$ cat src/rtl/pattern_generator.sv
// Pattern generator: buffers up to DEPTH host-loaded samples and replays them
// onto pat_out at a programmable rate, once or looped.
module pattern_generator #(
  parameter int WIDTH = 8,
  parameter int DEPTH = 16,
  parameter int DIV_W = 8
) (
  input  logic                     clk,
  input  logic                     rst,
  input  logic                     load_valid,
  input  logic [WIDTH-1:0]         load_data,
  output logic                     load_ready,
  input  logic                     clear,
  input  logic                     start,
  input  logic                     stop,
  input  logic                     loop,
  input  logic [DIV_W-1:0]         div,
  output logic [WIDTH-1:0]         pat_out,
  output logic                     pat_strobe,
  output logic                     busy,
  output logic                     done,
  output logic [$clog2(DEPTH):0]   count
);

  localparam int AW = $clog2(DEPTH);
  localparam int CW = AW + 1;

  typedef enum logic {IDLE, RUN} state_t;

  state_t           state, state_next;
  logic [CW-1:0]    idx, idx_next, count_next;
  logic [DIV_W-1:0] tick, tick_next, div_lat, div_lat_next;
  logic             loop_lat, loop_lat_next;
  logic [WIDTH-1:0] pat_next;
  logic             strobe_next, done_next;
  logic             load_fire;

  logic [WIDTH-1:0] mem [DEPTH];

  assign load_ready = (state == IDLE) && (count < CW'(DEPTH));
  assign load_fire  = load_valid && load_ready;

  // Buffer storage has no reset; entries at or above count are never read.
  always_ff @(posedge clk) begin
    if (load_fire && !clear)
      mem[count[AW-1:0]] <= load_data;
  end

  always_comb begin
    state_next    = state;
    count_next    = count;
    idx_next      = idx;
    tick_next     = tick;
    div_lat_next  = div_lat;
    loop_lat_next = loop_lat;
    pat_next      = pat_out;
    strobe_next   = 1'b0;
    done_next     = 1'b0;

    case (state)
      IDLE: begin
        if (clear)
          count_next = '0;
        else if (load_fire)
          count_next = count + 1'b1;

        if (start && (count != '0)) begin
          state_next    = RUN;
          pat_next      = mem[0];
          strobe_next   = 1'b1;
          idx_next      = CW'(1);
          tick_next     = div;
          div_lat_next  = div;
          loop_lat_next = loop;
        end
      end

      RUN: begin
        // stop wins over every form of advance; pat_out keeps its value.
        if (stop) begin
          state_next = IDLE;
        end else if (tick != '0) begin
          tick_next = tick - 1'b1;
        end else if (idx < count) begin
          pat_next    = mem[idx[AW-1:0]];
          strobe_next = 1'b1;
          idx_next    = idx + 1'b1;
          tick_next   = div_lat;
        end else if (loop_lat) begin
          pat_next    = mem[0];
          strobe_next = 1'b1;
          idx_next    = CW'(1);
          tick_next   = div_lat;
        end else begin
          state_next = IDLE;
          done_next  = 1'b1;
        end
      end

      default: state_next = IDLE;
    endcase
  end

  always_ff @(posedge clk or posedge rst) begin
    if (rst) begin
      state      <= IDLE;
      count      <= '0;
      idx        <= '0;
      tick       <= '0;
      div_lat    <= '0;
      loop_lat   <= 1'b0;
      pat_out    <= '0;
      pat_strobe <= 1'b0;
      done       <= 1'b0;
      busy       <= 1'b0;
    end else begin
      state      <= state_next;
      count      <= count_next;
      idx        <= idx_next;
      tick       <= tick_next;
      div_lat    <= div_lat_next;
      loop_lat   <= loop_lat_next;
      pat_out    <= pat_next;
      pat_strobe <= strobe_next;
      done       <= done_next;
      busy       <= (state_next == RUN);
    end
  end

endmodule

$ cat config.mk
export PLATFORM = asap7
export DESIGN_NAME = pattern_generator
export DESIGN_NICKNAME = d
export VERILOG_FILES = /design/src/rtl/pattern_generator.sv
export SDC_FILE = /design/constraint.sdc
export NUM_CORES = 1
export LEC_CHECK = 0
export ABC_CLOCK_PERIOD_IN_PS = 410
export BUFFER_PORTS_ARGS = -buffer_cell BUFx2_ASAP7_75t_R
export CAP_MARGIN = 20
export CORE_MARGIN = 0.5
export CORE_UTILIZATION = 33
export CORNER = TC
export DETAILED_ROUTE_END_ITERATION = 16
export HOLD_SLACK_MARGIN = 2.0
export PLACE_DENSITY_LB_ADDON = 0.25
export SKIP_LAST_GASP = 1
export SYNTH_ARGS = -nofsm -noshare
export SYNTH_HDL_FRONTEND = slang
export SYNTH_SLANG_ARGS = --single-unit
$ cat constraint.sdc
# times in ps, capacitances in fF
create_clock -name clk -period 410 [get_ports clk]
set_input_delay 20.5 -clock clk [delete_from_list [all_inputs] [get_ports clk]]
set_output_delay 20.5 -clock clk [all_outputs]
set_load 3 [all_outputs]
$ cat asap7_excerpts/config.mk
# Excerpt of asap7/config.mk
# The design's config.mk overrides what is set with ?=.
export DONT_USE_CELLS          = *x1p*_ASAP7* *xp*_ASAP7*
export DONT_USE_CELLS          += SDF* ICG*
export PLACE_DENSITY ?= 0.60
export MIN_ROUTING_LAYER       ?= M2
export MIN_CLK_ROUTING_LAYER   ?= M4
export MAX_ROUTING_LAYER       ?= M7
$ cat asap7_excerpts/tech.lef
# Excerpt of asap7/lef/asap7_tech_1x_201209.lef
LAYER M1
  TYPE ROUTING ;
  DIRECTION VERTICAL ;
  PITCH 0.036 ;
  WIDTH 0.018 ;
END M1
LAYER M2
  TYPE ROUTING ;
  DIRECTION HORIZONTAL ;
  WIDTH 0.018 ;
  PITCH 0.045 0.036 ;
END M2
LAYER M3
  TYPE ROUTING ;
  DIRECTION VERTICAL ;
  PITCH 0.036 ;
  WIDTH 0.018 ;
END M3
LAYER M4
  TYPE ROUTING ;
  DIRECTION HORIZONTAL ;
  PITCH 0.048 ;
  WIDTH 0.024 ;
END M4
LAYER M5
  TYPE ROUTING ;
  DIRECTION VERTICAL ;
  PITCH 0.048 ;
  WIDTH 0.024 ;
END M5
LAYER M6
  TYPE ROUTING ;
  DIRECTION HORIZONTAL ;
  PITCH 0.064 ;
  WIDTH 0.032 ;
END M6
LAYER M7
  TYPE ROUTING ;
  DIRECTION VERTICAL ;
  PITCH 0.064 ;
  WIDTH 0.032 ;
  TYPE ROUTING ;
  DIRECTION VERTICAL ;
END M7
# Excerpt of asap7/lef/asap7sc7p5t_28_R_1x_220121a.lef
SITE asap7sc7p5t
  CLASS CORE ;
  SIZE 0.054 BY 0.270 ;
END asap7sc7p5t
$ cat asap7_excerpts/setRC.tcl
# Excerpt of asap7/setRC.tcl
# Resistance in kohm and capacitance in fF, per um of wire. Final timing uses extracted values instead.
set_layer_rc -layer M2 -resistance 4.62311E-02 -capacitance 1.84542E-01
set_layer_rc -layer M3 -resistance 3.63251E-02 -capacitance 1.53955E-01
set_layer_rc -layer M4 -resistance 2.03083E-02 -capacitance 1.89434E-01
set_layer_rc -layer M5 -resistance 1.93005E-02 -capacitance 1.71593E-01
set_layer_rc -layer M6 -resistance 1.18619E-02 -capacitance 1.76146E-01
set_layer_rc -layer M7 -resistance 1.25311E-02 -capacitance 1.47030E-01
set_wire_rc -signal -resistance 3.23151E-02 -capacitance 1.73323E-01
set_wire_rc -clock -resistance 5.13971E-02 -capacitance 1.44549E-01
$ cat asap7_excerpts/cells.lib
/* Excerpt of the cell library that the flow read, with its values unchanged. Cells: for some kinds
   of gate, the type with the most instances after synthesis of run 1. It also covers part of the
   worst setup path after synthesis of run 1. Some of that path's arcs have their delay table, with
   only the index points near the path's slews and loads. Where several tables fit an arc's edges,
   the slowest sets its delay; tables that set no delay on this path are left out. The other tables
   are samples, cut to their first index points. Units and nominal conditions, the same in each
   file, are given once. Everything else is left out. */
/* asap7/lib/NLDM/asap7sc7p5t_AO_RVT_TT_nldm_211120.lib.gz */
library (asap7sc7p5t_AO_RVT_TT_nldm_211120) {
  delay_model : table_lookup;
  capacitive_load_unit (1,ff);
  leakage_power_unit : "1pW";
  time_unit : "1ps";
  voltage_unit : "1V";
  nom_temperature : 25;
  nom_voltage : 0.7;
  operating_conditions (PVT_0P7V_25C) {
    process : 1;
    temperature : 25;
    voltage : 0.7;
  }
  lu_table_template (delay_template_7x7_x1) {
    variable_1 : input_net_transition;
    variable_2 : total_output_net_capacitance;
  }
  cell (AO21x1_ASAP7_75t_R) {
    area : 0.08748;
    leakage_power () {
      value : 121.333;
    }
    pin (Y) {
      direction : output;
      function : "(A1 * A2) + (B)";
    }
    pin (A1) {
      direction : input;
      capacitance : 0.556025;
    }
    pin (A2) {
      direction : input;
      capacitance : 0.57002;
    }
    pin (B) {
      direction : input;
      capacitance : 0.570737;
    }
  }
  cell (AO22x2_ASAP7_75t_R) {
    area : 0.1458;
    pin (Y) {
      direction : output;
      function : "(A1 * A2) + (B1 * B2)";
      timing () {
        related_pin : "A2";
        timing_sense : positive_unate;
        timing_type : combinational;
        when : "(A1 * !B1 * B2)";
        cell_fall (delay_template_7x7_x1) {
          index_1 ("5, 10, 20, 40");
          index_2 ("1.44, 2.88");
          values ( \
            "25.943, 29.4451", \
            "27.2748, 30.7822", \
            "29.8094, 33.3135", \
            "34.6502, 38.1389" \
          );
        }
      }
    }
    pin (A1) {
      direction : input;
      capacitance : 0.510194;
    }
    pin (A2) {
      direction : input;
      capacitance : 0.558678;
    }
    pin (B1) {
      direction : input;
      capacitance : 0.546109;
    }
    pin (B2) {
      direction : input;
      capacitance : 0.584891;
    }
  }
}
/* asap7/lib/NLDM/asap7sc7p5t_OA_RVT_TT_nldm_211120.lib.gz */
library (asap7sc7p5t_OA_RVT_TT_nldm_211120) {
  lu_table_template (delay_template_7x7_x1) {
    variable_1 : input_net_transition;
    variable_2 : total_output_net_capacitance;
  }
  cell (OAI22x1_ASAP7_75t_R) {
    area : 0.1458;
    pin (Y) {
      direction : output;
      function : "(!A1 * !A2) + (!B1 * !B2)";
      timing () {
        related_pin : "B2";
        timing_sense : negative_unate;
        timing_type : combinational;
        when : "(A1 * A2 * !B1)";
        cell_rise (delay_template_7x7_x1) {
          index_1 ("5, 10, 20");
          index_2 ("0.72, 1.44");
          values ( \
            "12.1484, 15.0023", \
            "13.6319, 16.5151", \
            "16.9102, 19.8147" \
          );
        }
      }
    }
    pin (A1) {
      direction : input;
      capacitance : 1.07027;
    }
    pin (A2) {
      direction : input;
      capacitance : 1.2082;
    }
    pin (B1) {
      direction : input;
      capacitance : 0.978748;
    }
    pin (B2) {
      direction : input;
      capacitance : 1.12179;
    }
  }
}
/* asap7/lib/NLDM/asap7sc7p5t_SEQ_RVT_TT_nldm_220123.lib */
library (asap7sc7p5t_SEQ_RVT_TT_nldm_220123) {
  lu_table_template (delay_template_7x7) {
    variable_1 : input_net_transition;
    variable_2 : total_output_net_capacitance;
  }
  power_lut_template (passive_power_template_7x1) {
    variable_1 : input_transition_time;
  }
  cell (DFFASRHQNx1_ASAP7_75t_R) {
    area : 0.37908;
    pin (QN) {
      direction : output;
      function : "IQN";
      timing () {
        related_pin : "CLK";
        timing_sense : non_unate;
        timing_type : rising_edge;
        cell_rise (delay_template_7x7) {
          index_1 ("5, 10");
          index_2 ("1.44, 2.88, 5.76");
          values ( \
            "56.4726, 65.0016, 79.1087", \
            "58.1956, 66.7304, 80.8384" \
          );
        }
      }
    }
    pin (CLK) {
      direction : input;
      capacitance : 0.462899;
    }
    pin (D) {
      direction : input;
      capacitance : 0.561679;
    }
    pin (RESETN) {
      direction : input;
      capacitance : 0.73979;
    }
    pin (SETN) {
      direction : input;
      capacitance : 1.07945;
    }
    ff (IQN,IQNN) {
      clear : "!SETN";
      clocked_on : "CLK";
      next_state : "!D";
      preset : "!RESETN";
    }
  }
  cell (DFFHQNx1_ASAP7_75t_R) {
    area : 0.2916;
    leakage_power () {
      value : 229.737;
    }
    pin (QN) {
      direction : output;
      function : "IQN";
    }
    pin (CLK) {
      direction : input;
      capacitance : 0.474736;
      internal_power () {
        when : "(!D * !QN)";
        fall_power (passive_power_template_7x1) {
          index_1 ("5, 10, 20");
          values ( \
            "0.573837, 0.570405, 0.564506" \
          );
        }
      }
    }
    pin (D) {
      direction : input;
      capacitance : 0.558822;
    }
    ff (IQN,IQNN) {
      clocked_on : "CLK";
      next_state : "!D";
    }
  }
}
/* asap7/lib/NLDM/asap7sc7p5t_SIMPLE_RVT_TT_nldm_211120.lib.gz */
library (asap7sc7p5t_SIMPLE_RVT_TT_nldm_211120) {
  lu_table_template (delay_template_7x7_x1) {
    variable_1 : input_net_transition;
    variable_2 : total_output_net_capacitance;
  }
  cell (NAND2x1_ASAP7_75t_R) {
    area : 0.08748;
    leakage_power () {
      value : 91.2355;
    }
    pin (Y) {
      direction : output;
      function : "(!A) + (!B)";
    }
    pin (A) {
      direction : input;
      capacitance : 0.990183;
    }
    pin (B) {
      direction : input;
      capacitance : 0.990331;
    }
  }
  cell (NAND2x2_ASAP7_75t_R) {
    area : 0.1458;
    pin (Y) {
      direction : output;
      function : "(!A) + (!B)";
      timing () {
        related_pin : "A";
        timing_sense : negative_unate;
        timing_type : combinational;
        cell_fall (delay_template_7x7_x1) {
          index_1 ("10, 20");
          index_2 ("1.44, 2.88");
          values ( \
            "8.75903, 10.8969", \
            "10.524, 13.0343" \
          );
        }
      }
    }
    pin (A) {
      direction : input;
      capacitance : 1.92205;
    }
    pin (B) {
      direction : input;
      capacitance : 2.03952;
    }
  }
}
=== Word-level counts from Yosys, hierarchy flattened ===
Memory sizes are Yosys's and may differ from the RTL's.
Cells that the tools add are included.

* Bits in registers: 38
* Latch bits: 0
* Bits in writable memories: 128
* ROM bits: 0
* Input port bits: 23
* Output and inout bits: 17
* Logic and storage cells: 69
* Memories kept: 1

{| class="wikitable"
|+ Memory list
! memory !! depth !! width !! read ports !! clocked after memory_dff !! wr ports !! line !! source
|-
| mem || 16 || 8 || 2 || 0 || 1 || 38 || <nowiki>logic [WIDTH-1:0] mem [DEPTH];</nowiki>
|}

* $add $sub $neg: 3
* Multiply operators: 0
* Divide/modulo/power cells: 0
* Magnitude comparators: 2
* Eq/ne operators: 5
* Shifts and indexed selects: 0
* Muxes and demuxes: 36
* Bitwise logic cells: 1
* Reductions and logical operators: 12

{| class="wikitable"
|+ Operator list
! cell !! count
|-
| 2-to-1 mux 8 bit || 10
|-
| 2-to-1 mux 5 bit || 7
|-
| case mux 8 bit (2 select lines) || 2
|-
| 2-to-1 mux 1 bit || 14
|-
| adder 5 x 1 -> 5 bit (second input constant) || 2
|-
| case mux 5 bit (2 select lines) || 1
|-
| nonzero test 8 bit || 1
|-
| subtractor 8 x 1 -> 8 bit (second input constant) || 1
|-
| < comparator 5 bit || 1
|-
| < comparator 5 bit (second input constant) || 1
|-
| nonzero test 5 bit || 1
|-
| logical AND 1 bit || 4
|-
| inequality test 2 bit (second input constant) || 2
|-
| inequality test 4 x 1 -> 1 bit (second input constant) || 1
|-
| case mux 1 bit (2 select lines) || 2
|-
| AND reduction 2 bit || 2
|-
| AND reduction 4 bit || 1
|-
| inequality test 3 x 1 -> 1 bit (second input constant) || 1
|-
| AND reduction 3 bit || 1
|-
| inequality test 2 x 1 -> 1 bit (second input constant) || 1
|-
| nonzero test 2 bit || 1
|-
| zero test 1 bit || 1
|-
| inverter 1 bit || 1
|}

=== Depth between registers and ports, before layout ===
Gate-level depths: netlist of run 1.

* Depth in word-level cells: 6
* Gate-level depth with buffers: 9
* Depth with buffers taken out: 6

=== Worst setup path after synthesis of run 1 ===
Ideal clock, no wire load.

* Path type: register to register
* Start: reg tick[2]
* End: reg pat_out[7]
* Setup time: 27.6 ps
* Data arrival time: 287.1 ps
* Required time: 382.4 ps
* Setup slack: 95.4 ps
* Stages on the path, launching flop included: 9
* Path buffers: 2
* Clock period less this slack: 314.6 ps
* Path through: DFFASRHQNx1 > AND4x2 > AND5x2 > BUFx6f > NAND2x2 > AO31x2 > BUFx6f > AO22x2 > OAI22x1

* Word-level cells in the longest chain between the ends: 3

{| class="wikitable"
|+ RTL lines
! element !! line !! source
|-
| start, declared || 32 || <nowiki>logic [DIV_W-1:0] tick, tick_next, div_lat, div_lat_next;</nowiki>
|-
| start signal, assigned || 120 || <nowiki>tick <= tick_next;</nowiki>
|-
| nonzero test 8 bit || 82 || <nowiki>end else if (tick != '0) begin</nowiki>
|-
| inequality test 2 bit (no line) || - ||
|-
| AND reduction 4 bit (no line) || - ||
|-
| end signal, assigned || 123 || <nowiki>pat_out <= pat_next;</nowiki>
|-
| end, declared || 18 || <nowiki>output logic [WIDTH-1:0] pat_out,</nowiki>
|}

Every way passes these cells.
A chain may end at the register's enable or synchronous reset.

=== Worst setup path in the final report of run 1 ===
* Start: reg idx[1]
* End: reg pat_out[5]

* Word-level cells in the longest chain between the ends: 5
* Elaborated cells between the ends (all ways): 8
* Classes of those cells: order compare: 1; eq/ne: 1; mux: 4; reduce/logical: 1; memory: 1

{| class="wikitable"
|+ RTL lines
! element !! line !! source
|-
| start, declared || 31 || <nowiki>logic [CW-1:0] idx, idx_next, count_next;</nowiki>
|-
| start signal, assigned || 119 || <nowiki>idx <= idx_next;</nowiki>
|-
| memory read (16 x 8 bit) or < comparator 5 bit (tied branches) || - ||
|-
| 2-to-1 mux 8 bit || 84 || <nowiki>end else if (idx < count) begin</nowiki>
|-
| 2-to-1 mux 8 bit || 82 ||
|-
| 2-to-1 mux 8 bit || 80 || <nowiki>if (stop) begin</nowiki>
|-
| case mux 8 bit (2 select lines) || 60 || <nowiki>case (state)</nowiki>
|}

Several ways; a longest one is shown, not always the timed one. The select of a mux whose other input is x is not followed.

=== Use of the excerpt's cells after synthesis of run 1 ===
{| class="wikitable"
|+ Cells by type
! library cell !! count !! total area (µm²)
|-
| AO21x1 || 140 || 12.247
|-
| DFFHQNx1 || 128 || 37.325
|-
| NAND2x1 || 108 || 9.448
|-
| DFFASRHQNx1 || 38 || 14.405
|-
| OAI22x1 || 5 || 0.729
|-
| NAND2x2 || 2 || 0.292
|-
| AO22x2 || 1 || 0.146
|-
| types not in the excerpt (34) || 524 || 47.633
|-
| all cells || 946 || 122.224
|}

=== Worst setup path after synthesis of run 1, arc by arc ===
Ideal clock, no wire load.

* Path type: register to register
* Launch clock arrival: 0.0 ps

{| class="wikitable"
|+ Arc by arc
! library cell !! arc !! edge in and out !! slew at the input (ps) !! load (fF) !! arc delay (ps) !! arrival at the output (ps)
|-
| DFFASRHQNx1 || CLK to QN || rise to rise || 0.0 || 3.58 || 66.7 || 66.7
|-
| AND4x2 || C to Y || rise to rise || 45.1 || 4.08 || 50.5 || 117.2
|-
| AND5x2 || E to Y || rise to rise || 28.9 || 1.20 || 43.7 || 160.9
|-
| BUFx6f || A to Y || rise to rise || 16.5 || 9.69 || 23.9 || 184.8
|-
| NAND2x2 || A to Y || rise to fall || 18.5 || 0.91 || 9.4 || 194.1
|-
| AO31x2 || B to Y || fall to fall || 11.4 || 5.04 || 28.7 || 222.8
|-
| BUFx6f || A to Y || fall to fall || 21.4 || 6.11 || 24.1 || 247.0
|-
| AO22x2 || A2 to Y || fall to fall || 11.8 || 1.11 || 26.9 || 273.9
|-
| OAI22x1 || B2 to Y || fall to rise || 10.6 || 0.56 || 13.2 || 287.1
|}

* Data arrival time: 287.1 ps
* Required time: 382.4 ps
* Setup slack: 95.4 ps

==> summary.md, run 1 <==
| Metric | Value |
|---|---|
| P&R area growth vs syn | `12.9%` |
| M2 WL | `between 1000 and 1500 µm` |
| Total grt overflow | `0` |
| Die area | `a little over 400 µm²` |
| CP cell instances | `BUFx10 -> OA211x2 -> OR3x1 -> OA211x2 -> OR3x1 -> AO31x2` |
| Worst path max stage delay | `between 70 and 80 ps` |
| Number of global-route vias before repair | `around 7400` |
| Post-DP HPWL | `about 1700 µm` |
| CP top delay family | `compound AO/OA/AOI/OAI gates` |
| Clk_skew | `7.43 ps` |
| Final period utilization | `between 80% and 90%` |
| CTS tree | `done` |
| Share of cells above drive strength 1 | `a little under a third` |
| Async SR Flop Fraction | `22.9%` |
| Yosys warns | `1` |
| Placed cell count | `between 1000 and 1500` |
| Clock Path Buffers | `2` |
| Hold_buf cts | `slightly below 70` |
| WL M4 | `approximately 160 µm` |
| Footprint of the multi-input gates | `roughly 60 µm²` |
| Avg WL per Cell | `approximately 2.2 µm` |
| Inserted Diodes | `0` |
| Layout Nets | `1080` |
| Fill cell count | `between 1500 and 2000` |
| Site Rows | `between 70 and 80` |
| Kind of critical path | `flop to flop` |
| Initial core utilization | `between 30% and 40%` |
| Setup violations, final | `0` |
| Post-synthesis sequential area ratio | `between 40 and 50%` |
| Clock latency on the worst-skew pair | `between 80 and 90 ps` |
| DR pass1 iterations | `4` |
| Slew Limit Fails | `0` |
| Clock tree sinks | `approximately 170` |
| Largest net degree at the start of global routing | `~80` |
| Critical path arrival | `about 430 ps` |
| Startpoint types | `flop` |
| Register area | `51.7 µm²` |
| Post-route cell area | `approximately 140 µm²` |
| Routed wl M3 | `1250 µm` |
| Synth top cells by count | `AO21x1, DFFHQNx1, NAND2x1` |
| Run status | `completed` |
| Drt via density | `7.03` |
| Via count | `roughly 8500` |
| Final Util | `approximately 38%` |
| Initial DRC Count | `about 200` |
| TNS Setup | `0 ps` |
| Post-Route WL | `between 2000 and 3000 µm` |
| Synth area leader | `DFFHQNx1` |
| CP max-delay cell | `OA211x2` |
| Final hold violation count | `0` |
| Crit. End Element | `flop` |
| Worst Path Required | `just under 500 ps` |
| Number of synthesized register bits | `166` |
| HP Class | `primary input to async pin` |
| All-Layer GR Usage | `slightly above 8%` |
| # H-tree levels | `4` |
| Cell area power density | `between 10000 and 15000 nW/µm²` |
| Synth Flop Type | `DFFHQNx1` |
| Peak Freq | `roughly 2.8 GHz` |
| Mapped Cells | `946` |
| Core box area | `between 300 and 400 µm²` |
| Clock Pin Slew Worst Setup and Hold Paths | `around 18 ps` |
| Peak VDD IR | `3.92 mV` |
| Synthesized area | `about 120 µm²` |
| Unrepaired setup endpoints after global routing | `no` |
| WP buf/inv | `1` |
| Dominant cell by count in the synthesized netlist | `AO21x1` |
| IO Pins | `40` |
| Gp weighted congestion | `0.551` |
| CTS resizes | `0` |
| Drt drc | `0` |
| Total CTS buffers | `17` |
| Worst Path Max Fanout | `78` |
| Synth unique cells | `41` |
| Non-Filler Instances | `approximately 1200` |
| Clock root cell | `BUFx4` |
| Avg Cell Area, Syn | `roughly 0.13 µm²` |
| Maxcap violations | `0` |
| Power Total | `2.01 mW` |
| Setup bufs post-CTS | `0` |
| Port Buffers | `39` |
| First-pass GRT wire length | `~4000 µm` |
| Die Y | `approximately 20 µm` |
| Leak | `around 120 nW` |
| Placed inst area | `roughly 130 µm²` |
| Slew at the pin closest to its max-slew limit | `between 150 and 200 ps` |
| Post-layout min period | `355 ps` |
| Die Width | `20.2 µm` |
| Share of the synthesized area in the top cell type | `a little under a third` |
| Worst slew margin | `about 45%` |
| Final ANT Viol Nets | `0` |
| Area contributors post-synth | `DFFHQNx1, DFFASRHQNx1, AO21x1` |
[state kept, by name, indices dropped and copies added (netlist names)]
register,count
mem,128
state,1
tick,8
count,5
loop_lat,1
pat_strobe,1
pat_out,8
div_lat,8
done,1
idx,5
[per-layer routing]
metal	vias to the layer above	part of all wire, %	GRT usage [%]
M1	3353	-	-
M6	0	0	0
M5	0	1.2	1.48
M4	28	6.0	1.99
M2	4827	46	20.8
M3	315	47	15.2
M7	-	0	0
[worst register-to-register path, stage delays in order (launching register included)]
cell and delay [ps]:
DFFASRHQNx1 66, BUFx10 38, OA211x2 118, OR3x1 31, OA211x2 39, OR3x1 33, AO31x2 22
[final timing paths]
path	slack, ps	from	to	depth (start not counted)
min reg2reg	59	pat_out[7]	pat_out[7]	1
min in group clk	7	stop	done	5
max	55	idx[1]	pat_out[5]	6
max reg2reg	55	idx[1]	pat_out[5]	6
max in group asynchronous	295	rst	div_lat[6]	5
min	5	rst	div_lat[4]	4
[through the flow]
stage	worst slack, ps	hold slack (ps)
after floorplan	95.4	28.7
after global placement	74.6	49.7
after detailed placement	72.3	49.2
after CTS	65.3	2.98
after global routing	48.8	3.65
final	55.3	5.41
[final cells by class]
class	instances	area share (%)
Multi-Input combinational cell	615	43.5
Sequential cell	166	37.5
Timing Repair Buffer	130	7.32
Tap cell	142	3.00
Clock buffer	20	2.96
Inverter	89	2.89
Clock inverter	12	1.64
Tie cell	38	1.20
[kinds of logic (layout without fill, tap and decap cells)]
group / Yosys count / after routing / share of synthesized area, %
simple gates: 312 / 312 / 22.9
compound gates: 300 / 300 / 25.8
flops: 166 / 166 / 42.3
buf+inv: 164 / 251 / 8.53
xor+xnor: 3 / 3 / 0.394
other cells: 1 / 38 / 0.0358
[report_power, final]
group	switching, mW	total (mW)	internal [mW]
registers	0.105	0.802	0.697
logic	0.348	0.771	0.423
clock network	0.211	0.438	0.226
total	0.664	2.01	1.35
[layout by cell type (no fill, tap or decap), types with 6 or more instances in the layout]
cell type and instances:
NAND2x1 108, AND3x1 27, DFFHQNx1 128, AO21x1 140, BUFx2 108, AO22x1 6
OR3x1 33, INVx1 83, TIEHIx1 38, AND2x2 20, OA211x2 66, OA21x2 54
NOR2x1 105, AO31x2 8, DFFASRHQNx1 38, BUFx10 19, BUFx3 20
Power figures use the tool's default switching activity.
==> run 2, diff against run 1 <==
- CELL_PAD_IN_SITES_DETAIL_PLACEMENT: default -> 1
- CELL_PAD_IN_SITES_GLOBAL_PLACEMENT: default -> 1
- CORE_UTILIZATION: 33 -> 50
==> summary.md, run 2 (synthesis results as in run 1) <==
| Metric | Value |
|---|---|
| Pre-CTS WS | `45.2 ps (-27.1 ps)` |
| Worst path max stage delay | `94 ps (+17 ps)` |
| Worst setup path start | `count[3]` |
| Slew Limit Fails | `0 (unchanged)` |
| Initial core utilization | `51.1% (+18 points)` |
| Post-Route WL | `2670 µm (-0.34%)` |
| Inserted Diodes | `0 (unchanged)` |
| Avg WL per Cell | `2.28 µm (+3.0%)` |
| Post-DP HPWL | `1740 µm (+4.9%)` |
| Number of global-route vias before repair | `7989 (+7.7%)` |
| Clk_skew | `7.36 ps (-0.0740 ps)` |
| Final hold violation count | `0 (unchanged)` |
| Slack of the critical path | `35.9 ps (-19.4 ps)` |
| Drt drc | `0 (unchanged)` |
| Setup violations, final | `0 (unchanged)` |
| Commonest non-fill, non-tap cell in the layout | `AO21x1` |
| Port Buffers | `39 (unchanged)` |
| Final ANT Viol Nets | `0 (unchanged)` |
| Max layer used | `M5` |
| Startpoint types | `flop` |
| Placed inst area | `126 µm² (-0.94%)` |
| CP max-delay cell | `DFFASRHQNx1` |
| Peak VDD IR | `6.75 mV (+72%)` |
| Worst slew margin | `48.8% (+3.5 points)` |
| CTS tree | `done` |
| Commonest non-fill, non-tap cells in the layout | `AO21x1, DFFHQNx1, NAND2x1, NOR2x1, BUFx2` |
| Initial DRC Count | `154 (-23%)` |
| Critical Path End | `idx[4]` |
| RR Endpoint | `idx[4]` |
| Final period utilization | `91.2% (+4.7 points)` |
| Peak Freq | `2.67 GHz (-5.2%)` |
| Final Util | `57.4% (+20 points)` |
| Leak | `118 nW (-0.80%)` |
| TNS Setup | `0 ps (unchanged)` |
| Layout Nets | `1069 (-1.0%)` |
| Gp weighted congestion | `0.564 (+2.4%)` |
| Core box area | `239 µm² (-35%)` |
| Clock tree sinks | `166 (unchanged)` |
| Clock latency on the worst-skew pair | `88 ps (about the same)` |
| M2 WL | `1080 µm (-12%)` |
| Drt via density | `7.30 (+3.8%)` |
| WL M4 | `197 µm (+22%)` |
| HP Class | `primary input to flop` |
| P&R area growth vs syn | `12.5%` |
| Power Total | `2.03 mW (+1.2%)` |
| Worst R2R Setup Slack | `36 ps (-19 ps)` |
| Post-layout min period | `374 ps (+19.4 ps)` |
| Site Rows | `57 (-20%)` |
| Total CTS buffers | `17 (unchanged)` |
| Slew at the pin closest to its max-slew limit | `164 ps (-11.3 ps)` |
| # H-tree levels | `4 (unchanged)` |
| Worst Path Max Fanout | `37 (-53%)` |
| First-pass GRT wire length | `4170 µm (+2.0%)` |
| Largest net degree at the start of global routing | `79 (unchanged)` |
| Max reg flops | `128 (unchanged)` |
| Worst Reg-to-Reg Cells | `5 (-1)` |
| Clock root cell | `BUFx4` |
| Hold_buf cts | `57 (-16%)` |
| Critical path arrival | `439 ps (+5 ps)` |
| Kind of critical path | `flop to flop` |
| Unrepaired setup endpoints after global routing | `no` |
| Die area | `277 µm² (-32%)` |
| IO Pins | `40 (unchanged)` |
| CTS resizes | `0 (unchanged)` |
| Crit. End Element | `flop` |
| Total grt overflow | `0 (unchanged)` |
| Via count | `8559 (+0.42%)` |
| Die Width | `16.6 µm (-18%)` |
| All-Layer GR Usage | `11.8% (+3.8 points)` |
| Clock Pin Slew Worst Setup and Hold Paths | `18 ps (about the same)` |
| Clock Path Buffers | `2 (unchanged)` |
| Crit Reg-Reg Startpoint | `count[3]` |
| Maxcap violations | `0 (unchanged)` |
| Share of cells above drive strength 1 | `30.5% (-0.71 points)` |
| Setup bufs post-CTS | `0 (unchanged)` |
| Routed wl M3 | `1360 µm (+8.1%)` |
| CP cell instances | `AND5x1 -> OR3x1 -> BUFx3 -> NAND2x2 -> AO32x1` |
| DR pass1 iterations | `4 (unchanged)` |
| Cell area power density | `14800 nW/µm² (+1.6%)` |
| Run status | `completed` |
| Post-route cell area | `137 µm² (-0.40%)` |
| Worst Path Required | `475 ps (-14 ps)` |
| Die Y | `16.6 µm (-18%)` |
-- run 2: metrics by stage --
stage / hold WS [ps] / cells
after floorplan: 28.7 / 983
after CTS: 2.02 / 1170
after global routing: 2.19 / 1173
after detailed placement: 48.6 / 1081
after global placement: 48.3 / 1081
final: 4.38 / 1173
-- run 2: cell type report --
cell class	instances	area (µm²)
tie cells	38	1.66
well taps	114	3.32
multi-input cells	615	60.0
repair buffers	119	9.14
clock buffers	19	3.92
flip-flops and latches	166	51.7
fillers	1700	102
clock inverters	13	3.65
inverters	89	3.99
-- run 2: worst min-delay path by stage --
stage | slack [ps] | depth (start not counted) | to | from
2_1_floorplan | 29 | 1 | mem[1][7] | load_data[7]
3_3_place_gp | 48 | 2 | loop_lat | loop
3_5_place_dp | 49 | 2 | loop_lat | loop
4_1_cts | 2 | 4 | mem[7][7] | load_data[7]
5_1_grt | 2 | 4 | mem[2][7] | load_data[7]
6_report | 4 | 4 | mem[7][7] | load_data[7]
-- run 2: routing by layer --
| layer | up-vias | global-route usage, % |
|---|---|---|
| M7 | - | 0 |
| M6 | 0 | 0 |
| M5 | 0 | 1.83 |
| M4 | 35 | 2.65 |
| M3 | 360 | 24.6 |
| M2 | 4833 | 28.4 |
| M1 | 3331 | - |
-- run 2: where the power goes --
group	internal [mW]	total [mW]	switching [mW]
logic	0.419	0.772	0.353
registers	0.696	0.807	0.111
clock network	0.227	0.455	0.228
total	1.34	2.03	0.692
-- run 2: worst max-delay path, delay by kind of cell, from the launching register on --
family	cells	cell delay, ps
simple gates	3	151
flops	1	94
compound gates	1	39
buf+inv	1	56
==> run 3, diff against run 2 <==
- ABC_CLOCK_PERIOD_IN_PS: 410 -> 480
- clock period: 410 -> 480 ps (I/O delays scaled with it)
==> summary.md, run 3 (synthesis results as in run 1) <==
| Metric | Value |
|---|---|
| Placed cell count | `1072 (-0.83%)` |
| Initial core utilization | `51.1% (unchanged)` |
| WL M4 | `175 µm (-11%)` |
| All-Layer GR Usage | `11.4% (-0.40 points)` |
| Slew at the pin closest to its max-slew limit | `208 ps (+44.0 ps)` |
| Final ANT Viol Nets | `0 (unchanged)` |
| Worst Path Required | `558 ps (+83 ps)` |
| Cell area power density | `13100 nW/µm² (-12%)` |
| Final period utilization | `80.3% (-11 points)` |
| Post-Route WL | `2590 µm (-3.0%)` |
| HP Class | `primary input to flop` |
| Clock Path Buffers | `2 (unchanged)` |
| Via count | `8480 (-0.92%)` |
| Comb pwr share | `36.6% (-1.3 points)` |
| Post-layout min period | `386 ps (+11.6 ps)` |
| Leak | `116 nW (-1.6%)` |
| Crit. End Element | `flop` |
| Total CTS buffers | `17 (unchanged)` |
| Clk network pwr share | `24.1% (+1.7 points)` |
| Non-Filler Instances | `1148 (-2.1%)` |
| Gp weighted congestion | `0.551 (-2.4%)` |
| Drt drc | `0 (unchanged)` |
| Die area | `277 µm² (unchanged)` |
| Seq pwr share | `39.4% (-0.3 points)` |
| Int Pwr | `1.20 mW (-11%)` |
| Placed inst area | `125 µm² (-0.67%)` |
| Peak Freq | `2.59 GHz (-3.0%)` |
| Critical path arrival | `464 ps (+25 ps)` |
| Drt via density | `7.39 (+1.2%)` |
| Worst slew margin | `35.0% (-14 points)` |
| Total grt overflow | `0 (unchanged)` |
| Avg WL per Cell | `2.26 µm (-0.92%)` |
| CTS tree | `done` |
| Commonest non-fill, non-tap cells in the layout | `AO21x1, DFFHQNx1, NAND2x1, NOR2x1, BUFx2` |
| TNS Setup | `0 ps (unchanged)` |
| Run status | `completed` |
| Kind of critical path | `flop to flop` |
| P&R area growth vs syn | `10.7%` |
| # H-tree levels | `4 (unchanged)` |
| Die Y | `16.6 µm (unchanged)` |
| First-pass GRT wire length | `4050 µm (-3.0%)` |
| DR pass1 iterations | `4 (unchanged)` |
| Slew Limit Fails | `0 (unchanged)` |
| Site Rows | `57 (unchanged)` |
| Post-DP HPWL | `1650 µm (-5.3%)` |
| Clock latency on the worst-skew pair | `86 ps (-2 ps)` |
| Share of cells above drive strength 1 | `28.8% (-1.7 points)` |
| IO Pins | `40 (unchanged)` |
| Post-route cell area | `135 µm² (-1.6%)` |
| Fill cell count | `1672 (-1.6%)` |
| P_sw | `569 µW (-18%)` |
| Final hold violation count | `0 (unchanged)` |
| Clk_skew | `5.77 ps (-1.59 ps)` |
| Inserted Diodes | `0 (unchanged)` |
| Hold WS | `6.12 ps (+1.74 ps)` |
| Setup violations, final | `0 (unchanged)` |
| Number of global-route vias before repair | `7659 (-4.1%)` |
| Die Width | `16.6 µm (unchanged)` |
| Peak VDD IR | `4.96 mV (-26%)` |
| Port Buffers | `39 (unchanged)` |
| Max reg flops | `128 (unchanged)` |
| Layout Nets | `1045 (-2.2%)` |
| Worst Path Max Fanout | `84 (+130%)` |
| Clock Pin Slew Worst Setup and Hold Paths | `19 ps (about the same)` |
| Commonest non-fill, non-tap cell in the layout | `AO21x1` |
| Largest net degree at the start of global routing | `85 (+7.6%)` |
| Maxcap violations | `0 (unchanged)` |
| Startpoint types | `flop` |
| Clock root cell | `BUFx4` |
| Initial DRC Count | `231 (+50%)` |
| M2 WL | `1110 µm (+2.3%)` |
| Routed wl M3 | `1280 µm (-5.3%)` |
| Unrepaired setup endpoints after global routing | `no` |
| Switching Share | `32.2% (-1.8 points)` |
| Core box area | `239 µm² (unchanged)` |
| Clock tree sinks | `166 (unchanged)` |
## run 3: cell type report
cell class | instances | area, µm² | area share (%)
clock inverters | 9 | 2.07 | 1.53
well taps | 114 | 3.32 | 2.46
tie cells | 38 | 1.66 | 1.23
multi-input cells | 615 | 60.0 | 44.4
flip-flops and latches | 166 | 51.7 | 38.2
inverters | 89 | 3.99 | 2.95
repair buffers | 95 | 7.20 | 5.33
clock buffers | 22 | 5.23 | 3.87
## run 3: what timing repair did
item                                    4_1_cts  5_1_grt
endpoints found under the setup margin        0        0
hold buffers                                 43        2
gates resized for setup                       0        0
hold endpoints to repair                    188        6
setup buffers                                 0        0
## run 3: power by group through the flow
stage | logic, mW | clock network, mW | registers [mW]
2_1_floorplan | 0.585 | 0 | 0.688
3_3_place_gp | 0.616 | 0 | 0.708
3_5_place_dp | 0.623 | 0 | 0.708
4_1_cts | 0.644 | 0.427 | 0.695
5_1_grt | 0.675 | 0.440 | 0.701
6_report | 0.645 | 0.425 | 0.695
## run 3: final timing paths
kind / slack [ps] / cells past startpoint / start / endpoint
min reg2reg: 57 / 1 / pat_out[7] / pat_out[7]
max in group asynchronous: 429 / 5 / rst / count[3]
max reg2reg: 94 / 6 / idx[0] / pat_out[0]
max: 94 / 6 / idx[0] / pat_out[0]
min: 6 / 3 / load_data[4] / mem[10][4]
min in group asynchronous: 12 / 5 / rst / tick[5]
## run 3: per-layer routing
layer	GRT usage (%)	share of wire (%)	vias to the layer above
M1	-	-	3282
M2	28.9	43	4802
M3	22.8	50	362
M4	2.31	6.8	34
M5	1.67	0.85	0
M6	0	0	0
M7	0	0	-
## run 3: metrics by stage
| stage | setup slack (ps) | power (mW) | util (%) |
|---|---|---|---|
| after floorplan | 165 | 1.27 | - |
| after global placement | 118 | 1.32 | 52.1 |
| after detailed placement | 115 | 1.33 | 52.1 |
| after CTS | 109 | 1.77 | 56.4 |
| after global routing | 94.4 | 1.82 | 56.5 |
| final | 94.3 | 1.76 | 56.5 |
## run 3: worst max-delay path: stages, from the launching register on
cell         delay [ps]
DFFASRHQNx1          80
BUFx6f               44
OA211x2              70
OR3x1                32
OA211x2              37
OR3x1                35
AO31x2               23
